This design was run with modified .lib files in place of the original ASAP7 PDK's. Gate delays, capacitances and power were changed (see the excerpt below), so these are not the results of the original ASAP7. The PDK's .lef, .gds and wire RC files are unchanged.

## config.mk

```make
export PLATFORM = asap7
export DESIGN_NAME = mioc_gate_stim_ctrl_flat
export DESIGN_NICKNAME = d
export VERILOG_FILES = /design/src/rtl/mioc_stim_pkg.sv /design/src/rtl/mioc_gate_stim_ctrl_if.sv /design/src/rtl/mioc_stim_settle_cnt.sv /design/src/rtl/mioc_gate_stim_ctrl.sv /design/src/flat_wrapper.sv
export SDC_FILE = /design/constraint.sdc
export NUM_CORES = 1
export LEC_CHECK = 0
export ABC_AREA = 1
export BC_NLDM_LIB_FILES = /design/modified/asap7sc7p5t_AO_RVT_FF_nldm_211120.lib /design/modified/asap7sc7p5t_INVBUF_RVT_FF_nldm_220122.lib /design/modified/asap7sc7p5t_OA_RVT_FF_nldm_211120.lib /design/modified/asap7sc7p5t_SIMPLE_RVT_FF_nldm_211120.lib /design/modified/asap7sc7p5t_SEQ_RVT_FF_nldm_220123.lib
export BUFFER_PORTS_ARGS = -buffer_cell BUFx2_ASAP7_75t_R
export CORE_MARGIN = 1
export CORE_UTILIZATION = 55
export CORNER = BC
export CTS_CLUSTER_SIZE = 30
export DETAILED_ROUTE_END_ITERATION = 10
export GPL_TIMING_DRIVEN = 0
export PLACE_DENSITY = 0.78
export SLEW_MARGIN = 20
export SYNTH_ARGS = -nofsm -noshare
export SYNTH_HDL_FRONTEND = slang
export SYNTH_SLANG_ARGS = --single-unit
```

## constraint.sdc

```tcl
# times in ps, capacitances in fF
create_clock -name clk -period 560 [get_ports clk]
set_input_delay 28 -clock clk [delete_from_list [all_inputs] [get_ports clk]]
set_output_delay 28 -clock clk [all_outputs]
set_load 1 [all_outputs]
```

## src/rtl/mioc_stim_pkg.sv

```systemverilog
// Shared types, gate-function codes and expected-response helper for the MIOC stimulus controller.
package mioc_stim_pkg;

    typedef enum logic [2:0] {
        ST_IDLE,
        ST_DRIVE,
        ST_SETTLE,
        ST_SAMPLE,
        ST_DONE
    } stim_state_e;

    localparam logic [1:0] MIOC_FN_NAND = 2'd0;
    localparam logic [1:0] MIOC_FN_NOR  = 2'd1;
    localparam logic [1:0] MIOC_FN_AND  = 2'd2;
    localparam logic [1:0] MIOC_FN_OR   = 2'd3;

    localparam int unsigned MIOC_NUM_IN  = 2;
    localparam logic [1:0]  MIOC_GATE_FN = MIOC_FN_NAND;

    localparam int unsigned VEC_W = 4;
    localparam int unsigned ERR_W = 5;
    localparam int unsigned CNT_W = 8;

    // Mask of the active input bits; also the last vector of a sweep.
    function automatic logic [VEC_W-1:0] vec_mask(input int unsigned num_in);
        return VEC_W'((5'd1 << num_in) - 5'd1);
    endfunction

    function automatic logic expected_z(input logic [VEC_W-1:0] vec,
                                        input int unsigned      num_in,
                                        input logic [1:0]       gate_fn);
        logic [VEC_W-1:0] mask;
        logic             all_one;
        logic             any_one;
        mask    = vec_mask(num_in);
        all_one = ((vec & mask) == mask);
        any_one = ((vec & mask) != '0);
        case (gate_fn)
            MIOC_FN_NAND: expected_z = ~all_one;
            MIOC_FN_NOR:  expected_z = ~any_one;
            MIOC_FN_AND:  expected_z = all_one;
            default:      expected_z = any_one;
        endcase
    endfunction

endpackage

```

## src/rtl/mioc_gate_stim_ctrl_if.sv

```systemverilog
// Stimulus/response bundle between the stimulus controller and the gate-under-test harness.
interface mioc_gate_stim_ctrl_if;
    import mioc_stim_pkg::*;

    logic             start;
    logic             z;
    logic             in1;
    logic             in2;
    logic             in3;
    logic             in4;
    logic             busy;
    logic             done;
    logic             resp_valid;
    logic [VEC_W-1:0] resp_vec;
    logic             resp_z;
    logic [ERR_W-1:0] err_count;
    logic [VEC_W-1:0] first_fail_vec;
    logic             pass;

    modport master (
        input  start, z,
        output in1, in2, in3, in4, busy, done, resp_valid, resp_vec, resp_z,
               err_count, first_fail_vec, pass
    );

    modport slave (
        output start, z,
        input  in1, in2, in3, in4, busy, done, resp_valid, resp_vec, resp_z,
               err_count, first_fail_vec, pass
    );

endinterface

```

## src/rtl/mioc_stim_settle_cnt.sv

```systemverilog
// Loadable down-counter timing the settle window; term_c flags the final settle cycle.
module mioc_stim_settle_cnt
    import mioc_stim_pkg::*;
(
    input  logic             clk,
    input  logic             rst,
    input  logic             load,
    input  logic             dec,
    input  logic [CNT_W-1:0] load_val,
    output logic             term_c
);

    logic [CNT_W-1:0] count;

    always_ff @(posedge clk) begin
        if (rst) begin
            count <= '0;
        end else if (load) begin
            count <= load_val;
        end else if (dec && (count != '0)) begin
            count <= count - CNT_W'(1);
        end
    end

    assign term_c = (count == CNT_W'(1));

endmodule

```

## src/rtl/mioc_gate_stim_ctrl.sv

```systemverilog
// Sweeps every input vector onto the gate under test, samples z after a settle window and scores it.
// Define MIOC_STIM_CHECK_EN to build the expected-value comparator; otherwise capture-only.
module mioc_gate_stim_ctrl
    import mioc_stim_pkg::*;
#(
    parameter int unsigned NUM_IN        = MIOC_NUM_IN,
    parameter int unsigned SETTLE_CYCLES = 3,
    parameter logic [1:0]  GATE_FN       = MIOC_GATE_FN
) (
    input  logic                  clk,
    input  logic                  rst,
    mioc_gate_stim_ctrl_if.master bus
);

`ifdef MIOC_STIM_CHECK_EN
    localparam bit CHECK_EN = 1'b1;
`else
    localparam bit CHECK_EN = 1'b0;
`endif

    localparam logic [VEC_W-1:0] LAST_VEC    = vec_mask(NUM_IN);
    localparam int unsigned      STIM_SHIFT  = VEC_W - NUM_IN;
    localparam logic [CNT_W-1:0] SETTLE_LOAD = CNT_W'(SETTLE_CYCLES);
    localparam logic [ERR_W-1:0] ERR_MAX     = ERR_W'(16);

    stim_state_e      state;
    stim_state_e      next_state;
    logic             settle_term_c;
    logic             mismatch_c;

    logic [VEC_W-1:0] vec_q,        vec_d;
    logic [3:0]       stim_q,       stim_d;
    logic             busy_q,       busy_d;
    logic             done_q,       done_d;
    logic             resp_valid_q, resp_valid_d;
    logic [VEC_W-1:0] resp_vec_q,   resp_vec_d;
    logic             resp_z_q,     resp_z_d;
    logic [ERR_W-1:0] err_q,        err_d;
    logic [VEC_W-1:0] ffv_q,        ffv_d;
    logic             pass_q,       pass_d;

    mioc_stim_settle_cnt u_settle_cnt (
        .clk      (clk),
        .rst      (rst),
        .load     (state == ST_DRIVE),
        .dec      (state == ST_SETTLE),
        .load_val (SETTLE_LOAD),
        .term_c   (settle_term_c)
    );

    always_ff @(posedge clk) begin
        if (rst) begin
            state <= ST_IDLE;
        end else begin
            state <= next_state;
        end
    end

    always_comb begin
        next_state = state;
        case (state)
            ST_IDLE:   if (bus.start) next_state = ST_DRIVE;
            ST_DRIVE:  next_state = ST_SETTLE;
            ST_SETTLE: if (settle_term_c) next_state = ST_SAMPLE;
            ST_SAMPLE: next_state = (vec_q == LAST_VEC) ? ST_DONE : ST_DRIVE;
            ST_DONE:   next_state = ST_IDLE;
            default:   next_state = ST_IDLE;
        endcase
    end

    // Scored against the response captured on entry to SAMPLE.
    assign mismatch_c = CHECK_EN && (state == ST_SAMPLE) &&
                        (resp_z_q != expected_z(vec_q, NUM_IN, GATE_FN));

    always_comb begin
        vec_d        = vec_q;
        stim_d       = stim_q;
        busy_d       = 1'b0;
        done_d       = 1'b0;
        resp_valid_d = 1'b0;
        resp_vec_d   = resp_vec_q;
        resp_z_d     = resp_z_q;
        err_d        = err_q;
        ffv_d        = ffv_q;
        pass_d       = pass_q;

        if ((state == ST_IDLE) && bus.start) begin
            vec_d  = '0;
            err_d  = '0;
            ffv_d  = '0;
            pass_d = 1'b0;
        end
        if (state == ST_DRIVE) begin
            stim_d = (vec_q & LAST_VEC) << STIM_SHIFT;
        end
        if ((state == ST_SETTLE) && (next_state == ST_SAMPLE)) begin
            resp_valid_d = 1'b1;
            resp_vec_d   = vec_q;
            resp_z_d     = bus.z;
        end
        if (state == ST_SAMPLE) begin
            if (mismatch_c) begin
                if (err_q != ERR_MAX) err_d = err_q + ERR_W'(1);
                if (err_q == '0)      ffv_d = vec_q;
            end
            if (vec_q != LAST_VEC) vec_d = vec_q + VEC_W'(1);
        end
        if (next_state == ST_DONE) begin
            stim_d = '0;
            pass_d = (err_d == '0);
        end
        busy_d = (next_state == ST_DRIVE) || (next_state == ST_SETTLE) ||
                 (next_state == ST_SAMPLE);
        done_d = (next_state == ST_DONE);
    end

    always_ff @(posedge clk) begin
        if (rst) begin
            vec_q        <= '0;
            stim_q       <= '0;
            busy_q       <= 1'b0;
            done_q       <= 1'b0;
            resp_valid_q <= 1'b0;
            resp_vec_q   <= '0;
            resp_z_q     <= 1'b0;
            err_q        <= '0;
            ffv_q        <= '0;
            pass_q       <= 1'b0;
        end else begin
            vec_q        <= vec_d;
            stim_q       <= stim_d;
            busy_q       <= busy_d;
            done_q       <= done_d;
            resp_valid_q <= resp_valid_d;
            resp_vec_q   <= resp_vec_d;
            resp_z_q     <= resp_z_d;
            err_q        <= err_d;
            ffv_q        <= ffv_d;
            pass_q       <= pass_d;
        end
    end

    assign bus.in1            = stim_q[3];
    assign bus.in2            = stim_q[2];
    assign bus.in3            = stim_q[1];
    assign bus.in4            = stim_q[0];
    assign bus.busy           = busy_q;
    assign bus.done           = done_q;
    assign bus.resp_valid     = resp_valid_q;
    assign bus.resp_vec       = resp_vec_q;
    assign bus.resp_z         = resp_z_q;
    assign bus.err_count      = err_q;
    assign bus.first_fail_vec = ffv_q;
    assign bus.pass           = pass_q;

endmodule

```

## src/flat_wrapper.sv

```systemverilog
// flat-port wrapper written by rule: the top's interface ports become plain ports
module mioc_gate_stim_ctrl_flat import mioc_stim_pkg::*;
#(
    parameter int unsigned NUM_IN        = MIOC_NUM_IN,
    parameter int unsigned SETTLE_CYCLES = 3,
    parameter logic [1:0]  GATE_FN       = MIOC_GATE_FN
)
  (clk, rst, bus_start, bus_z, bus_in1, bus_in2, bus_in3, bus_in4, bus_busy, bus_done, bus_resp_valid, bus_resp_vec, bus_resp_z, bus_err_count, bus_first_fail_vec, bus_pass);
  mioc_gate_stim_ctrl_if bus_i ();
  input  logic clk;
  input  logic rst;
  input wire logic [$bits(bus_i.start)-1:0] bus_start;
  input wire logic [$bits(bus_i.z)-1:0] bus_z;
  output wire logic [$bits(bus_i.in1)-1:0] bus_in1;
  output wire logic [$bits(bus_i.in2)-1:0] bus_in2;
  output wire logic [$bits(bus_i.in3)-1:0] bus_in3;
  output wire logic [$bits(bus_i.in4)-1:0] bus_in4;
  output wire logic [$bits(bus_i.busy)-1:0] bus_busy;
  output wire logic [$bits(bus_i.done)-1:0] bus_done;
  output wire logic [$bits(bus_i.resp_valid)-1:0] bus_resp_valid;
  output wire logic [$bits(bus_i.resp_vec)-1:0] bus_resp_vec;
  output wire logic [$bits(bus_i.resp_z)-1:0] bus_resp_z;
  output wire logic [$bits(bus_i.err_count)-1:0] bus_err_count;
  output wire logic [$bits(bus_i.first_fail_vec)-1:0] bus_first_fail_vec;
  output wire logic [$bits(bus_i.pass)-1:0] bus_pass;
  assign bus_i.start = bus_start;
  assign bus_i.z = bus_z;
  assign bus_in1 = bus_i.in1;
  assign bus_in2 = bus_i.in2;
  assign bus_in3 = bus_i.in3;
  assign bus_in4 = bus_i.in4;
  assign bus_busy = bus_i.busy;
  assign bus_done = bus_i.done;
  assign bus_resp_valid = bus_i.resp_valid;
  assign bus_resp_vec = bus_i.resp_vec;
  assign bus_resp_z = bus_i.resp_z;
  assign bus_err_count = bus_i.err_count;
  assign bus_first_fail_vec = bus_i.first_fail_vec;
  assign bus_pass = bus_i.pass;
  mioc_gate_stim_ctrl #(.NUM_IN(NUM_IN), .SETTLE_CYCLES(SETTLE_CYCLES), .GATE_FN(GATE_FN)) u_core (.clk(clk), .rst(rst), .bus(bus_i));
endmodule
```

## asap7_excerpts/config.mk

```make
# Some lines of asap7/config.mk
# A value set with ?= is a default, which the design's own settings replace.
export DONT_USE_CELLS          = *x1p*_ASAP7* *xp*_ASAP7*
export DONT_USE_CELLS          += SDF* ICG*
export IO_PLACER_H             ?= M4
export IO_PLACER_V             ?= M5
export PLACE_DENSITY ?= 0.60
export MIN_ROUTING_LAYER       ?= M2
export MIN_CLK_ROUTING_LAYER   ?= M4
export MAX_ROUTING_LAYER       ?= M7
```

## asap7_excerpts/tech.lef

```lef
# Some lines of asap7/lef/asap7_tech_1x_201209.lef
LAYER M2
  TYPE ROUTING ;
  DIRECTION HORIZONTAL ;
  WIDTH 0.018 ;
  PITCH 0.045 0.036 ;
END M2
LAYER M3
  TYPE ROUTING ;
  DIRECTION VERTICAL ;
  PITCH 0.036 ;
  WIDTH 0.018 ;
END M3
LAYER M4
  TYPE ROUTING ;
  DIRECTION HORIZONTAL ;
  PITCH 0.048 ;
  WIDTH 0.024 ;
END M4
LAYER M5
  TYPE ROUTING ;
  DIRECTION VERTICAL ;
  PITCH 0.048 ;
  WIDTH 0.024 ;
END M5
LAYER M6
  TYPE ROUTING ;
  DIRECTION HORIZONTAL ;
  PITCH 0.064 ;
  WIDTH 0.032 ;
END M6
LAYER M7
  TYPE ROUTING ;
  DIRECTION VERTICAL ;
  PITCH 0.064 ;
  WIDTH 0.032 ;
  TYPE ROUTING ;
  DIRECTION VERTICAL ;
END M7
# Some lines of asap7/lef/asap7sc7p5t_28_R_1x_220121a.lef
SITE asap7sc7p5t
  CLASS CORE ;
  SIZE 0.054 BY 0.270 ;
END asap7sc7p5t
```

## asap7_excerpts/setRC.tcl

```tcl
# Some lines of asap7/setRC.tcl
# Resistance in kohm and capacitance in fF, per um of wire. Final timing uses extracted values instead.
set_layer_rc -layer M2 -resistance 4.62311E-02 -capacitance 1.84542E-01
set_layer_rc -layer M3 -resistance 3.63251E-02 -capacitance 1.53955E-01
set_layer_rc -layer M4 -resistance 2.03083E-02 -capacitance 1.89434E-01
set_layer_rc -layer M5 -resistance 1.93005E-02 -capacitance 1.71593E-01
set_layer_rc -layer M6 -resistance 1.18619E-02 -capacitance 1.76146E-01
set_layer_rc -layer M7 -resistance 1.25311E-02 -capacitance 1.47030E-01
set_wire_rc -signal -resistance 3.23151E-02 -capacitance 1.73323E-01
set_wire_rc -clock -resistance 5.13971E-02 -capacitance 1.44549E-01
```

## asap7_excerpts/modified/cells.lib

```liberty
/* modified .lib: these are not the original PDK's values */
/* Excerpt of the modified library that the flow read. Cells: for some kinds of gate, the type with
   the most total area after synthesis of the first run. Some cells of the worst setup path after
   synthesis of the first run are included. Some of that path's arcs have their delay table, with
   only the index points near the path's slews and loads. Where several tables fit an arc's edges,
   the slowest sets its delay; tables that set no delay on this path are left out. The other tables
   are samples, cut to their first index points. Units and nominal conditions, the same in each
   file, are given once. Everything else is left out. */
/* /design/modified/asap7sc7p5t_AO_RVT_FF_nldm_211120.lib (modified) */
library (asap7sc7p5t_AO_RVT_FF_nldm_211120) {
  delay_model : table_lookup;
  capacitive_load_unit (1,ff);
  leakage_power_unit : "1pW";
  time_unit : "1ps";
  voltage_unit : "1V";
  nom_voltage : 0.77;
  lu_table_template (delay_template_7x7_x1) {
    variable_1 : input_net_transition;
    variable_2 : total_output_net_capacitance;
  }
  power_lut_template (power_template_7x7_x1) {
    variable_1 : input_transition_time;
    variable_2 : total_output_net_capacitance;
  }
  cell (AO21x1_ASAP7_75t_R) {
    area : 0.08748;
    pin (Y) {
      direction : output;
      function : "(A1 * A2) + (B)";
      timing () {
        related_pin : "B";
        timing_sense : positive_unate;
        timing_type : combinational;
        when : "(!A1 * A2)";
        cell_fall (delay_template_7x7_x1) {
          index_1 ("10, 20, 40");
          index_2 ("0.72, 1.44, 2.88");
          values ( \
            "16.5837, 18.834, 22.7286", \
            "18.735, 21.0076, 24.9257", \
            "22.0569, 24.4164, 28.415" \
          );
        }
      }
    }
    pin (A1) {
      direction : input;
      capacitance : 0.651008;
      rise_capacitance : 0.651008;
      fall_capacitance : 0.642177;
    }
    pin (A2) {
      direction : input;
      capacitance : 0.665882;
      rise_capacitance : 0.665882;
      fall_capacitance : 0.665701;
    }
    pin (B) {
      direction : input;
      capacitance : 0.666186;
      rise_capacitance : 0.658159;
      fall_capacitance : 0.666186;
    }
  }
  cell (AOI21x1_ASAP7_75t_R) {
    area : 0.11664;
    leakage_power () {
      value : 75.945;
    }
    pin (Y) {
      direction : output;
      function : "(!A1 * !B) + (!A2 * !B)";
      internal_power () {
        related_pin : "B";
        when : "(!A1 * !A2)";
        rise_power (power_template_7x7_x1) {
          index_1 ("5, 10, 20");
          index_2 ("0.36, 0.72");
          values ( \
            "0.360528, 0.365836", \
            "0.354461, 0.357406", \
            "0.359173, 0.360226" \
          );
        }
      }
    }
    pin (A1) {
      direction : input;
      capacitance : 1.30178;
      rise_capacitance : 1.28444;
      fall_capacitance : 1.30178;
    }
    pin (A2) {
      direction : input;
      capacitance : 1.14426;
      rise_capacitance : 1.14328;
      fall_capacitance : 1.14426;
    }
    pin (B) {
      direction : input;
      capacitance : 1.3037;
      rise_capacitance : 1.3037;
      fall_capacitance : 1.30109;
    }
  }
}
/* /design/modified/asap7sc7p5t_INVBUF_RVT_FF_nldm_220122.lib (modified) */
library (asap7sc7p5t_INVBUF_RVT_FF_nldm_211120) {
  lu_table_template (delay_template_7x7_x1) {
    variable_1 : input_net_transition;
    variable_2 : total_output_net_capacitance;
  }
  cell (BUFx2_ASAP7_75t_R) {
    area : 0.0729;
    leakage_power () {
      value : 69.5829;
    }
    pin (Y) {
      direction : output;
      function : "A";
      timing () {
        related_pin : "A";
        timing_sense : positive_unate;
        timing_type : combinational;
        cell_rise (delay_template_7x7_x1) {
          index_1 ("5, 10, 20");
          index_2 ("1.44, 2.88");
          values ( \
            "17.8379, 21.0527", \
            "19.9812, 23.1878", \
            "23.7797, 26.9663" \
          );
        }
      }
    }
    pin (A) {
      direction : input;
      capacitance : 0.582812;
      rise_capacitance : 0.582812;
      fall_capacitance : 0.582473;
    }
  }
  cell (INVx1_ASAP7_75t_R) {
    area : 0.04374;
    leakage_power () {
      value : 20.5482;
    }
    pin (Y) {
      direction : output;
      function : "!A";
    }
    pin (A) {
      direction : input;
      capacitance : 0.813622;
      rise_capacitance : 0.813577;
      fall_capacitance : 0.813622;
    }
  }
  cell (INVx2_ASAP7_75t_R) {
    area : 0.05832;
    pin (Y) {
      direction : output;
      function : "!A";
      timing () {
        related_pin : "A";
        timing_sense : negative_unate;
        timing_type : combinational;
        cell_fall (delay_template_7x7_x1) {
          index_1 ("40, 80");
          index_2 ("1.44, 2.88, 5.76");
          values ( \
            "14.5525, 20.8359, 30.3211", \
            "17.9804, 26.3162, 38.9227" \
          );
        }
      }
    }
    pin (A) {
      direction : input;
      capacitance : 1.57134;
      rise_capacitance : 1.57019;
      fall_capacitance : 1.57134;
    }
  }
}
/* /design/modified/asap7sc7p5t_OA_RVT_FF_nldm_211120.lib (modified) */
library (asap7sc7p5t_OA_RVT_FF_nldm_211120) {
  lu_table_template (delay_template_7x7_x1) {
    variable_1 : input_net_transition;
    variable_2 : total_output_net_capacitance;
  }
  cell (OAI21x1_ASAP7_75t_R) {
    area : 0.11664;
    leakage_power () {
      value : 101.648;
    }
    pin (Y) {
      direction : output;
      function : "(!A1 * !A2) + (!B)";
      timing () {
        related_pin : "A1";
        timing_sense : negative_unate;
        timing_type : combinational;
        cell_rise (delay_template_7x7_x1) {
          index_1 ("5, 10, 20");
          index_2 ("0.72, 1.44");
          values ( \
            "9.91133, 12.4021", \
            "11.8684, 14.32", \
            "15.1345, 18.1669" \
          );
        }
      }
    }
    pin (A1) {
      direction : input;
      capacitance : 1.54901;
      rise_capacitance : 1.54901;
      fall_capacitance : 1.53115;
    }
    pin (A2) {
      direction : input;
      capacitance : 1.34865;
      rise_capacitance : 1.34701;
      fall_capacitance : 1.34865;
    }
    pin (B) {
      direction : input;
      capacitance : 1.72361;
      rise_capacitance : 1.72284;
      fall_capacitance : 1.72361;
    }
  }
}
/* /design/modified/asap7sc7p5t_SIMPLE_RVT_FF_nldm_211120.lib (modified) */
library (asap7sc7p5t_SIMPLE_RVT_FF_nldm_250407) {
  lu_table_template (delay_template_7x7) {
    variable_1 : input_net_transition;
    variable_2 : total_output_net_capacitance;
  }
  power_lut_template (power_template_7x7) {
    variable_1 : input_transition_time;
    variable_2 : total_output_net_capacitance;
  }
  cell (AND2x2_ASAP7_75t_R) {
    area : 0.08748;
    cell_leakage_power : 58.4893;
    leakage_power () {
      value : 58.4893;
    }
    pin (Y) {
      direction : output;
      function : "(A * B)";
      timing () {
        related_pin : "A";
        timing_sense : positive_unate;
        timing_type : combinational;
        cell_rise (delay_template_7x7) {
          index_1 ("5, 10");
          index_2 ("1.44, 2.88, 5.76");
          values ( \
            "18.7645, 21.9776, 27.5201", \
            "20.017, 23.227, 28.7622" \
          );
        }
      }
    }
    pin (A) {
      direction : input;
      capacitance : 0.644701;
      rise_capacitance : 0.644701;
      fall_capacitance : 0.631829;
    }
    pin (B) {
      direction : input;
      capacitance : 0.657793;
      rise_capacitance : 0.656798;
      fall_capacitance : 0.657793;
    }
  }
  cell (NAND2x1_ASAP7_75t_R) {
    area : 0.08748;
    cell_leakage_power : 56.2276;
    leakage_power () {
      value : 56.2276;
    }
    pin (Y) {
      direction : output;
      function : "(!A) + (!B)";
      timing () {
        related_pin : "A";
        timing_sense : negative_unate;
        timing_type : combinational;
        cell_rise (delay_template_7x7) {
          index_1 ("40, 80");
          index_2 ("1.44, 2.88, 5.76");
          values ( \
            "20.747, 26.3725, 35.4994", \
            "28.2672, 35.6765, 47.6113" \
          );
        }
      }
      internal_power () {
        related_pin : "B";
        rise_power (power_template_7x7) {
          index_1 ("5, 10, 20");
          index_2 ("0.72, 1.44");
          values ( \
            "0.266762, 0.291657", \
            "0.243302, 0.264902", \
            "0.235009, 0.24793" \
          );
        }
      }
    }
    pin (A) {
      direction : input;
      capacitance : 1.0574;
      rise_capacitance : 1.0574;
      fall_capacitance : 1.0244;
    }
    pin (B) {
      direction : input;
      capacitance : 1.05894;
      rise_capacitance : 1.05736;
      fall_capacitance : 1.05894;
    }
  }
  cell (NOR2x1_ASAP7_75t_R) {
    area : 0.08748;
    cell_leakage_power : 51.3776;
    leakage_power () {
      value : 51.3776;
    }
    pin (Y) {
      direction : output;
      function : "(!A * !B)";
    }
    pin (A) {
      direction : input;
      capacitance : 1.12212;
      rise_capacitance : 1.08433;
      fall_capacitance : 1.12212;
    }
    pin (B) {
      direction : input;
      capacitance : 1.13732;
      rise_capacitance : 1.13732;
      fall_capacitance : 1.1353;
    }
  }
  cell (NOR2x2_ASAP7_75t_R) {
    area : 0.1458;
    pin (Y) {
      direction : output;
      function : "(!A * !B)";
      timing () {
        related_pin : "B";
        timing_sense : negative_unate;
        timing_type : combinational;
        cell_fall (delay_template_7x7) {
          index_1 ("20, 40");
          index_2 ("5.76, 11.52");
          values ( \
            "30.0764, 43.3169", \
            "38.4538, 54.8621" \
          );
        }
      }
    }
    pin (A) {
      direction : input;
      capacitance : 2.17156;
      rise_capacitance : 2.09994;
      fall_capacitance : 2.17156;
    }
    pin (B) {
      direction : input;
      capacitance : 2.29338;
      rise_capacitance : 2.29338;
      fall_capacitance : 2.28903;
    }
  }
  cell (OR4x1_ASAP7_75t_R) {
    area : 0.10206;
    cell_leakage_power : 90.1429;
    leakage_power () {
      value : 90.1429;
    }
    pin (Y) {
      direction : output;
      function : "(A) + (B) + (C) + (D)";
      timing () {
        related_pin : "A";
        timing_sense : positive_unate;
        timing_type : combinational;
        cell_rise (delay_template_7x7) {
          index_1 ("5, 10, 20");
          index_2 ("0.72, 1.44, 2.88");
          values ( \
            "15.1037, 18.2221, 24.0707", \
            "17.2617, 20.3839, 26.2495", \
            "20.2365, 23.421, 29.3366" \
          );
        }
      }
    }
    pin (A) {
      direction : input;
      capacitance : 0.676638;
      rise_capacitance : 0.676638;
      fall_capacitance : 0.675041;
    }
    pin (B) {
      direction : input;
      capacitance : 0.632054;
      rise_capacitance : 0.620208;
      fall_capacitance : 0.632054;
    }
    pin (C) {
      direction : input;
      capacitance : 0.630704;
      rise_capacitance : 0.617656;
      fall_capacitance : 0.630704;
    }
    pin (D) {
      direction : input;
      capacitance : 0.649356;
      rise_capacitance : 0.63517;
      fall_capacitance : 0.649356;
    }
  }
  cell (TIELOx1_ASAP7_75t_R) {
    area : 0.04374;
    cell_leakage_power : 1.03192;
    leakage_power () {
      value : 1.03192;
    }
    pin (L) {
      direction : output;
      function : "0";
    }
  }
}
/* /design/modified/asap7sc7p5t_SEQ_RVT_FF_nldm_220123.lib (modified) */
library (asap7sc7p5t_SEQ_RVT_FF_nldm_220123) {
  lu_table_template (delay_template_7x7) {
    variable_1 : input_net_transition;
    variable_2 : total_output_net_capacitance;
  }
  power_lut_template (passive_power_template_7x1) {
    variable_1 : input_transition_time;
  }
  cell (DFFHQNx1_ASAP7_75t_R) {
    area : 0.2916;
    leakage_power () {
      value : 144.67;
    }
    pin (QN) {
      direction : output;
      function : "IQN";
      timing () {
        related_pin : "CLK";
        timing_sense : non_unate;
        timing_type : rising_edge;
        cell_fall (delay_template_7x7) {
          index_1 ("5, 10, 20");
          index_2 ("2.88, 5.76");
          values ( \
            "55.2821, 67.0659", \
            "57.3163, 69.0988", \
            "60.9205, 72.7068" \
          );
        }
      }
    }
    pin (CLK) {
      direction : input;
      capacitance : 0.53245;
      rise_capacitance : 0.527798;
      fall_capacitance : 0.53245;
      internal_power () {
        when : "(!D * !QN)";
        fall_power (passive_power_template_7x1) {
          index_1 ("5, 10");
          values ( \
            "0.744537, 0.738527" \
          );
        }
      }
    }
    pin (D) {
      direction : input;
      capacitance : 0.633777;
      rise_capacitance : 0.633777;
      fall_capacitance : 0.631641;
    }
    ff (IQN,IQNN) {
      clocked_on : "CLK";
      next_state : "!D";
    }
  }
}
```

(results with the modified .lib)
After elaboration in Yosys (flattened, before gate mapping)
Index checks and enable logic that the tools add are counted.
- divide/modulo/power cells: 0
- equal/unequal tests: 10
- shift-type cells: 0
- $add $sub $neg: 2
- reduce and logical (&&, ||, !) cells: 12
- magnitude comparators: 0
- multipliers: 0
- bitwise logic cells: 0
- muxes and demuxes: 13
- operator list (cell ; number):
    equality test 3 x 2 -> 1 bit (second input constant) ; 4
    two-way mux 4 bit ; 3
    case mux 3 bit (4 select lines) ; 1
    two-way mux 3 bit ; 3
    equality test 8 x 1 -> 1 bit (second input constant) ; 1
    nonzero test 8 bit ; 1
    subtractor 8 x 1 -> 8 bit (second input constant) ; 1
    equality test 3 x 1 -> 1 bit (second input constant) ; 2
    logical NOT 5 bit ; 1
    two-way mux 5 bit ; 1
    adder 4 x 1 -> 4 bit (second input constant) ; 1
    equality test 4 x 2 -> 1 bit (second input constant) ; 1
    two-way mux 2 bit ; 2
    inequality test 4 x 2 -> 1 bit (second input constant) ; 1
    nonzero test 2 bit ; 2
    OR reduction 2 bit ; 2
    equality test 3 bit (second input constant) ; 1
    logical AND 1 bit ; 3
    logical NOT 3 bit ; 1
    two-way mux 1 bit ; 3
    logical OR 1 bit ; 2
- memory bits (read-only): 0
- memories kept: 0
- register bits after elaboration: 31
- bits of input ports: 4
- output and inout port bits: 22
- bits in latches: 0
- logic and storage cells: 49
- RAM bits: 0

Longest topological paths before layout
Gate-level depths: netlist of the first run.
- depth after elaboration: 6
- gate-level depth with buffers: 9
- gate-level depth less buffers: 9

Hierarchy
From an unflattened synthesis of the first run, not the netlist that was laid out.
- cell total of the unflattened synthesis: 216
- area, all modules: 25.748 um2
- by module, submodules not included (module ; sequential area each (um2) ; area each (um2) ; cells an instance ; times used):
    mioc_gate_stim_ctrl ; 6.415 ; 15.644 ; 126 ; 1
    mioc_stim_settle_cnt ; 2.333 ; 10.104 ; 90 ; 1

Worst setup path after synthesis of the first run
Ideal clock, no wire load.
- path kind: register to register
- start point: register u_core.u_settle_cnt.count[6]
- end point: register u_core.u_settle_cnt.count[2]
- arrival: 208.6 ps
- library setup time: 17.2 ps
- path slack: 334.2 ps
- required time: 542.8 ps
- stages on the path, launching flop included: 7
- clock period less this slack: 225.8 ps
- buffers on the path: 0
- path through: DFFHQNx1 > NAND2x1 > NOR2x2 > AOI21x1 > INVx2 > AO21x1 > AOI21x1
- cells in the longest elaborated chain, start to end: 2
- RTL lines (what ; RTL line ; RTL):
    start: declaration ; mioc_stim_settle_cnt.sv:13 ; logic [CNT_W-1:0] count;
    start signal: assignment ; mioc_stim_settle_cnt.sv:19 ; count <= load_val;
    start signal: assignment ; mioc_stim_settle_cnt.sv:21 ; count <= count - CNT_W'(1);
    nonzero test 8 bit ; mioc_stim_settle_cnt.sv:20 ; end else if (dec && (count != '0)) begin
    logical AND 1 bit ; mioc_stim_settle_cnt.sv:20 ;
No other way between the ends.
A chain may end at the register's enable or synchronous reset.

Worst setup path in the final report of the first run
- start point: register u_core.u_settle_cnt.count[0]
- end point: register u_core.u_settle_cnt.count[2]
- cells in the longest elaborated chain, start to end: 2
- elaborated cells between the ends (all ways): 3
- classes of those cells: 1 x add/sub; 2 x reduce/logical
- RTL lines (what):
    branches (longest 2 deep; another with subtractor 8 x 1 -> 8 bit)
Several ways; the timed one is not identified.

Use of the excerpt's cells after synthesis of the first run
- instances and area (cell type ; number ; area (um2)):
    DFFHQNx1 ; 30 ; 8.748
    AOI21x1 ; 18 ; 2.100
    NAND2x1 ; 24 ; 2.100
    INVx1 ; 35 ; 1.531
    AO21x1 ; 16 ; 1.400
    AND2x2 ; 8 ; 0.700
    BUFx2 ; 9 ; 0.656
    NOR2x1 ; 7 ; 0.612
    OAI21x1 ; 4 ; 0.467
    INVx2 ; 5 ; 0.292
    NOR2x2 ; 1 ; 0.146
    OR4x1 ; 1 ; 0.102
    TIELOx1 ; 1 ; 0.044
    other types (9) ; 28 ; 3.907
    all cells ; 187 ; 22.803

Slew, load and delay along the worst setup path after synthesis of the first run
Ideal clock, no wire load.
- path kind: register to register
- launch clock arrival: 0.0 ps
- arcs (cell type ; arc ; edge in and out ; slew at the input (ps) ; load (fF) ; cell delay (ps)):
    DFFHQNx1 ; CLK->QN ; rise->fall ; 0.0 ; 4.59 ; 60.2
    NAND2x1 ; A->Y ; fall->rise ; 43.5 ; 2.29 ; 24.8
    NOR2x2 ; B->Y ; rise->fall ; 28.3 ; 6.06 ; 34.3
    AOI21x1 ; A2->Y ; fall->rise ; 41.3 ; 8.15 ; 36.2
    INVx2 ; A->Y ; rise->fall ; 56.4 ; 2.78 ; 22.6
    AO21x1 ; B->Y ; fall->fall ; 29.3 ; 1.14 ; 21.6
    AOI21x1 ; A2->Y ; fall->rise ; 9.9 ; 0.63 ; 8.8
- arrival: 208.6 ps
- required time: 542.8 ps
- path slack: 334.2 ps

(results with the modified .lib)
==> flow_metrics.py, run 1 <==
metrics = {
    "place": {
        "dpl.hpwl_um": 284,
        "port_buffers": 18,
        "globalplace.congestion": 0.518,
    },
    "detailed_routing": {
        "drc": 0,
        "ant_nets": 0,
        "initialDrtViolationCount": 9,
        "via_count": 1443,
        "drt-total-wl_um": 357,
        "drtPass1Iterations": 2,
        "post_drt_wl_per_cell_um": 1.35,
        "viasPerCell": 5.47,
    },
    "synthesis": {
        "synth_seq_area_share": 0.384,
        "yosys_register_bits": 30,
        "synthTopCellsByArea": "DFFHQNx1 38%, AOI21x1 9.2%, NAND2x1 9.2%, INVx1 6.7%, NAND3x1 6.3%",
        "ys_warn_count": 1,
        "yosysUniqueCellTypes": 22,
        "synth_top_area_cell": "DFFHQNx1",
        "synth_xor_area_frac": 0,
        "synth_compound_area_frac": 0.196,
        "synth_cells": 187,
        "yosysTopAreaCellShare": 0.384,
        "synth_area_per_cell_um2": 0.122,
        "synth-simple-area-share": 0.303,
        "netlist_area_um2": 22.8,
        "synth_comb_area_leader": "simple AND/OR/NAND/NOR gates",
        "synth_fa_ha_area_frac": 0,
    },
    "sta": {
        "min_period_ps": 249,
        "slew_headroom": 0.671,
        "skew_ps": 4.27,
        "slew_violations": 0,
        "rsz0062_at_grt": "no",
        "tightest_slew_ps": 105,
        "post-route-period-util": 0.444,
        "setup_tns_ps": 0,
        "fmax_mhz": 4020,
        "hold_viol": 0,
        "setup_viol": 0,
    },
    "global_route": {
        "grt-ovfl-total": 0,
        "grt_max_degree": 11,
        "grtUsageTotal": 0.0680,
        "grt_first_pass_wirelength_um": 597,
        "grt_pass1_vias": 1457,
    },
    "layout": {
        "final.fill_count": 220,
        "drive_above_1_share": 0.271,
        "finalNetCount": 221,
        "areaGrowthSynthToFinish_pct": 15.0,
        "num_antenna_cells": 0,
        "multi_input_area_um2": 11.4,
        "ff_latch_area_um2": 8.75,
    },
    "floorplanning": {
        "die_w_um": 8.44,
        "rows": 23,
        "io_pins": 26,
        "dieHeight_um": 8.44,
        "die_area_um2": 71.2,
        "initial_utilization": 0.576,
        "coreArea_um2": 39.6,
    },
    "power_and_ir_drop": {
        "p_leak_nw": 13.9,
        "max-vdd-ir-drop_v": 0.00182,
        "pwr-share-comb": 0.198,
        "power_switching_mw": 0.0561,
        "p_sw_frac": 0.330,
        "seqPwrFrac": 0.529,
        "internal-power_mw": 0.114,
        "power_frac_clock": 0.273,
        "pwr_density_cell_mw_per_mm2": 6470,
        "finalPower_mw": 0.170,
    },
    "worst_setup_path": {
        "endpoint": "u_core.u_settle_cnt.count[2]",
        "path_class": "reg2reg",
        "r2r_cells": 6,
        "r2r-start": "u_core.u_settle_cnt.count[0]",
        "critPathLaunch": "u_core.u_settle_cnt.count[0]",
        "worstPathRequired_ps": 598,
        "r2r-end": "u_core.u_settle_cnt.count[2]",
        "reg2reg_setup_slack_ps": 311,
        "crit_path_max_fanout": 7,
        "arrival_ps": 287,
        "worstSetupStartpointType": "register",
        "end_kind": "register",
    },
    "worst_hold_path": {
        "hp-start": "bus_z",
        "holdCritPathClass": "in2reg",
    },
    "clocking": {
        "cts_htree_levels": 2,
        "cts_inserted_buffers": 5,
        "cts.clk_slew.worst_paths_ps": 32,
        "root_buffer": "BUFx2",
        "clk_latency_ps": 54,
        "cts_buffer_depth": 2,
        "holdBufCountCts": 0,
        "cts.sinks": 30,
        "cts_setup_buffers": 0,
        "cts_resized": 0,
        "cts_tree": "built",
    },
    "run_status": {
        "status": "finished, final reports clean",
    },
    "job": {
        "maxCapViolCount": 0,
    },
}
-- cells in the final DEF, fill, tap and decap left out --
cell      netlist  final
NAND3x1         9      9
AND3x1          8      8
AO21x1         16     16
INVx2           5      7
OR4x1           1      1
INVx1          35     35
NAND2x1        24     24
NOR2x1          7      7
AOI211x1        1      1
AOI21x1        18     18
TIELOx1         1      6
OA21x2          1      1
NAND2x2         5      5
AND2x2          8      8
DFFHQNx1       30     30
NAND3x2         1      1
BUFx6f          1      1
INVx3           0      1
OR2x2           1      1
AO31x2          1      1
BUFx2           9     32
NOR2x2          1      1
OAI21x1         4      4
-- per-stage QoR --
stage	utilization	setup WS (ps)	hold slack, ps	area (um^2)	cells
detailed placement	0.649	320	54.1	25.7	256
finish	0.663	311	5.64	26.2	264
CTS	0.663	312	4.57	26.2	264
global placement	0.649	323	53.5	25.7	256
global route	0.663	304	5.33	26.2	264
floorplan	-	334	45.6	23.0	192
-- layout make-up --
cell class	instances	share of cell area
sequential	30	0.334
multi-input combinational	106	0.434
tie	6	0.0100
buffer	10	0.0306
clock buffer	5	0.0139
clock inverter	3	0.00723
timing repair buffer	18	0.0500
inverter	40	0.0695
tap	46	0.0511
-- kinds of logic after synthesis --
logic type / Yosys count
simple gates: 65
buf+inv: 50
compound gates: 41
flops: 30
other cells: 1
-- critical path, cell delays in order (launching register included) --
cell and delay, ps:
DFFHQNx1 74, NAND2x1 28, NOR2x1 34, AOI21x1 38, INVx2 25, AO21x1 22, AOI21x1 9
-- metal layers --
| metal | vias up | GRT usage | routed length (um) |
|---|---|---|---|
| M1 | 625 | - | - |
| M2 | 744 | 0.127 | 127 |
| M3 | 55 | 0.142 | 183 |
| M4 | 19 | 0.0366 | 29 |
| M5 | 0 | 0.0277 | 16 |
| M6 | 0 | 0 | 0 |
| M7 | - | 0 | 0 |
-- worst min path at each step --
| stage | to | slack [ps] | cells past startpoint |
|---|---|---|---|
| 2_1_floorplan | u_core.bus.resp_z | 46 | 2 |
| 3_3_place_gp | u_core.bus.resp_vec[1] | 53 | 1 |
| 3_5_place_dp | u_core.bus.resp_vec[1] | 54 | 1 |
| 4_1_cts | u_core.bus.resp_z | 5 | 3 |
| 5_1_grt | u_core.vec_q[3] | 5 | 3 |
| 6_report | u_core.bus.resp_z | 6 | 3 |
-- sequential cells by signal, indices dropped and copies added (netlist names) --
name and flops:
u_core.bus.err_count 5, u_core.stim_q 2, u_core.u_settle_cnt.count 8, u_core.state 3, u_core.vec_q 4, u_core.bus.busy 1, u_core.bus.resp_vec 4, u_core.bus.resp_valid 1
u_core.bus.resp_z 1, u_core.bus.pass 1
-- Yosys cell counts --
master,number
NOR2x2,1
NAND3x2,1
AOI21x1,18
BUFx2,9
NOR2x1,7
AO21x1,16
OR4x1,1
OA21x2,1
DFFHQNx1,30
AO31x2,1
BUFx6f,1
OR2x2,1
AOI211x1,1
AND3x1,8
TIELOx1,1
NAND3x1,9
NAND2x2,5
AND2x2,8
INVx1,35
NAND2x1,24
INVx2,5
OAI21x1,4
-- power groups by stage --
stage	Clock [mW]	Sequential, mW	Combinational [mW]
floorplan	0	0.0927	0.0296
global placement	0	0.0929	0.0329
detailed placement	0	0.0930	0.0335
CTS	0.0470	0.0898	0.0337
global route	0.0489	0.0900	0.0353
finish	0.0464	0.0897	0.0336
Power figures use the tool's default switching activity.
==> run 2: changes to the inputs <==
--- a/config.mk
+++ b/config.mk
@@ -5,16 +5,16 @@
 export SDC_FILE = /design/constraint.sdc
 export NUM_CORES = 1
 export LEC_CHECK = 0
-export ABC_AREA = 1
+export ABC_AREA = 0
 export BC_NLDM_LIB_FILES = /design/modified/asap7sc7p5t_AO_RVT_FF_nldm_211120.lib /design/modified/asap7sc7p5t_INVBUF_RVT_FF_nldm_220122.lib /design/modified/asap7sc7p5t_OA_RVT_FF_nldm_211120.lib /design/modified/asap7sc7p5t_SIMPLE_RVT_FF_nldm_211120.lib /design/modified/asap7sc7p5t_SEQ_RVT_FF_nldm_220123.lib
 export BUFFER_PORTS_ARGS = -buffer_cell BUFx2_ASAP7_75t_R
 export CORE_MARGIN = 1
-export CORE_UTILIZATION = 55
+export CORE_UTILIZATION = 51
 export CORNER = BC
 export CTS_CLUSTER_SIZE = 30
 export DETAILED_ROUTE_END_ITERATION = 10
 export GPL_TIMING_DRIVEN = 0
-export PLACE_DENSITY = 0.78
+export PLACE_DENSITY = 0.76
 export SLEW_MARGIN = 20
 export SYNTH_ARGS = -nofsm -noshare
 export SYNTH_HDL_FRONTEND = slang
==> constraint.sdc (replaced) <==
# times in ps, capacitances in fF
create_clock -name clk -period 207 [get_ports clk]
set_input_delay 10.35 -clock clk [delete_from_list [all_inputs] [get_ports clk]]
set_output_delay 10.35 -clock clk [all_outputs]
set_load 1 [all_outputs]
(results with the modified .lib)
==> run 2 against run 1 <==
Net effect:
- the flow now finishes with violations (negative setup slack)
- synthesized area is 5.9% lower
- synthesized cell count is 8.6% lower
- clock skew is 0.26 ps lower
- wire length is 24% higher
- setup slack worse by 340 ps
- sequential share of layout area is 2.5 points lower
- largest cell class unchanged
- highest routed layer unchanged
==> flow_metrics.py, run 2 <==
metrics = {
    "run_status": {
        "status": "finished, violations left",
        "violations": "negative setup slack",
    },
    "worst_setup_path": {
        "cp_top_family": "simple AND/OR/NAND/NOR gates",
        "worstSetupStartpointType": "register",
        "cpMaxStageDelayCell": "OR5x1",
        "path_cells": "BUFx6f -> NAND3x2 -> OR5x1 -> OR3x1 -> OA211x2",
        "arrival_ps": 290,
        "end_kind": "register",
        "worstPathRequired_ps": 258,
        "crit_path_max_fanout": 6,
        "path_class": "reg2reg",
        "path_buf_inv": 1,
        "crit_path_max_incr_delay_ps": 72,
    },
    "layout": {
        "num_antenna_cells": 0,
        "final_core_util": 0.715,
        "multi_input_area_um2": 10.8,
        "final_common_cell": "BUFx2",
        "final.fill_count": 205,
        "ff_latch_area_um2": 8.81,
        "most-common-layout-cells": "36 x BUFx2, 26 x DFFHQNx1, 25 x INVx1",
        "areaGrowthSynthToFinish_pct": 32.9,
        "final_cells": 275,
        "fin_area_um2": 28.5,
        "drive_above_1_share": 0.502,
        "top_register": "u_core.u_settle_cnt.count",
        "largest_reg_flops": 8,
        "finalNetCount": 232,
    },
    "synthesis": {
        "netlist_area_um2": 21.5,
        "synthTopCellsByArea": "DFFHQNx1 41%, OA211x2 6.5%, AND3x1 5.7%, INVx1 5.7%, OA21x2 4.8%",
        "yosys_register_bits": 30,
        "ys_warn_count": 1,
        "synth_common_cells": "30 x DFFHQNx1, 28 x INVx1, 14 x AND3x1, 12 x OA211x2, 10 x OA21x2",
        "async_reset_ff_frac": 0,
        "yosysTopAreaCellShare": 0.408,
        "synth_ff_type": "DFFHQNx1",
        "synth_top_area_cell": "DFFHQNx1",
        "synth_area_per_cell_um2": 0.126,
        "synth_most_common_cell": "DFFHQNx1",
        "synth_seq_area_share": 0.408,
        "synth_cells": 171,
        "yosysUniqueCellTypes": 30,
    },
    "sta": {
        "setup_tns_ps": -391,
        "setup_viol": 27,
        "timing.final.ws_setup_ps": -31.8,
        "slew_headroom": 0.716,
        "tightest_slew_ps": 90.8,
        "rsz0062_at_grt": "yes",
        "post-route-period-util": 1.15,
        "fmax_mhz": 4190,
        "min_period_ps": 239,
        "hold_viol": 0,
        "skew_ps": 4.01,
        "slew_violations": 0,
    },
    "power_and_ir_drop": {
        "pwr_density_cell_mw_per_mm2": 16800,
        "p_leak_nw": 18.3,
        "finalPower_mw": 0.479,
        "max-vdd-ir-drop_v": 0.00546,
    },
    "detailed_routing": {
        "initialDrtViolationCount": 29,
        "viasPerCell": 6.28,
        "ant_nets": 0,
        "drtPass1Iterations": 2,
        "drt-total-wl_um": 442,
        "drc": 0,
        "post_drt_wl_per_cell_um": 1.61,
        "via_count": 1728,
    },
    "global_route": {
        "grt_first_pass_wirelength_um": 693,
        "grtUsageTotal": 0.0772,
        "grt_max_degree": 11,
        "grt-ovfl-total": 0,
        "grt_pass1_vias": 1608,
    },
    "clocking": {
        "cts_tree": "built",
        "cts_inserted_buffers": 5,
        "clk_latency_ps": 53,
        "cts_htree_levels": 2,
        "root_buffer": "BUFx2",
        "cts.clk_slew.worst_paths_ps": 29,
        "cts_buffer_depth": 2,
        "cts.sinks": 30,
    },
    "floorplanning": {
        "dieHeight_um": 8.49,
        "rows": 23,
        "die_area_um2": 72.0,
        "io_pins": 26,
        "die_w_um": 8.49,
        "coreArea_um2": 39.9,
        "initial_utilization": 0.538,
    },
    "job": {
        "maxCapViolCount": 0,
    },
    "place": {
        "globalplace.congestion": 0.505,
        "port_buffers": 18,
        "placed_area_um2": 24.5,
        "dpl.hpwl_um": 297,
        "place_inst": 240,
    },
    "worst_hold_path": {
        "holdCritPathClass": "in2reg",
    },
}
-- run 2: per-stage QoR --
step | worst slack (ps) | hold WS, ps
floorplan | -27.2 | 28.6
global placement | -36.8 | 30.6
detailed placement | -40.1 | 31.4
CTS | -32.2 | 2.82
global route | -34.0 | 0.494
finish | -31.8 | 1.88
-- run 2: cell type report --
class	instances	share of cell area
Inverter	30	0.0527
Timing Repair Buffer	45	0.142
Tie cell	6	0.00920
Buffer	12	0.0389
Multi-Input combinational cell	98	0.380
Sequential cell	30	0.309
Tap cell	46	0.0470
Clock buffer	8	0.0220
-- run 2: kinds of logic (layout without fill, tap and decap cells) --
family / Yosys count / count (layout) / share of synthesized area
DFF: 30 / 30 / 0.408
and+or+nand+nor: 56 / 56 / 0.253
AOI/OAI and AO/OA: 42 / 42 / 0.229
other: 1 / 6 / 0.00204
buffers and inverters: 42 / 95 / 0.109
-- run 2: final timing paths --
kind | end | start | depth (start not counted) | slack, ps
max | u_core.bus.resp_vec[1] | u_core.u_settle_cnt.count[2] | 5 | -32
min | u_core.u_settle_cnt.count[5] | rst | 4 | 2
max reg2reg | u_core.bus.resp_vec[1] | u_core.u_settle_cnt.count[2] | 5 | -32
min reg2reg | u_core.u_settle_cnt.count[7] | u_core.u_settle_cnt.count[7] | 1 | 62
-- run 2: what timing repair did --
item                                   4_1_cts  5_1_grt
pin swaps                                   20       20
setup endpoints to repair                   22       27
hold buffers                                 4        0
setup buffers                               14        9
endpoints found under the hold margin        8        0
gates resized for setup                     20        8
-- run 2: power by group --
part	leakage (nW)	switching (mW)	internal, mW	total, mW
Sequential	4.90	0.00395	0.232	0.236
Combinational	13.1	0.0488	0.0557	0.105
Clock	0.313	0.0752	0.0639	0.139
-- run 2: per-layer routing --
metal | wire length [um] | vias to the layer above | track usage
M1 | - | 683 | -
M2 | 161 | 915 | 0.166
M3 | 217 | 117 | 0.153
M4 | 50 | 13 | 0.0357
M5 | 13 | 0 | 0.0219
M6 | 0 | 0 | 0
M7 | 0 | - | 0
-- run 2: tightest hold or removal path, cell delays in order --
cell     delay [ps]
BUFx2            16
BUFx2            21
AO21x2           18
AOI21x1           7
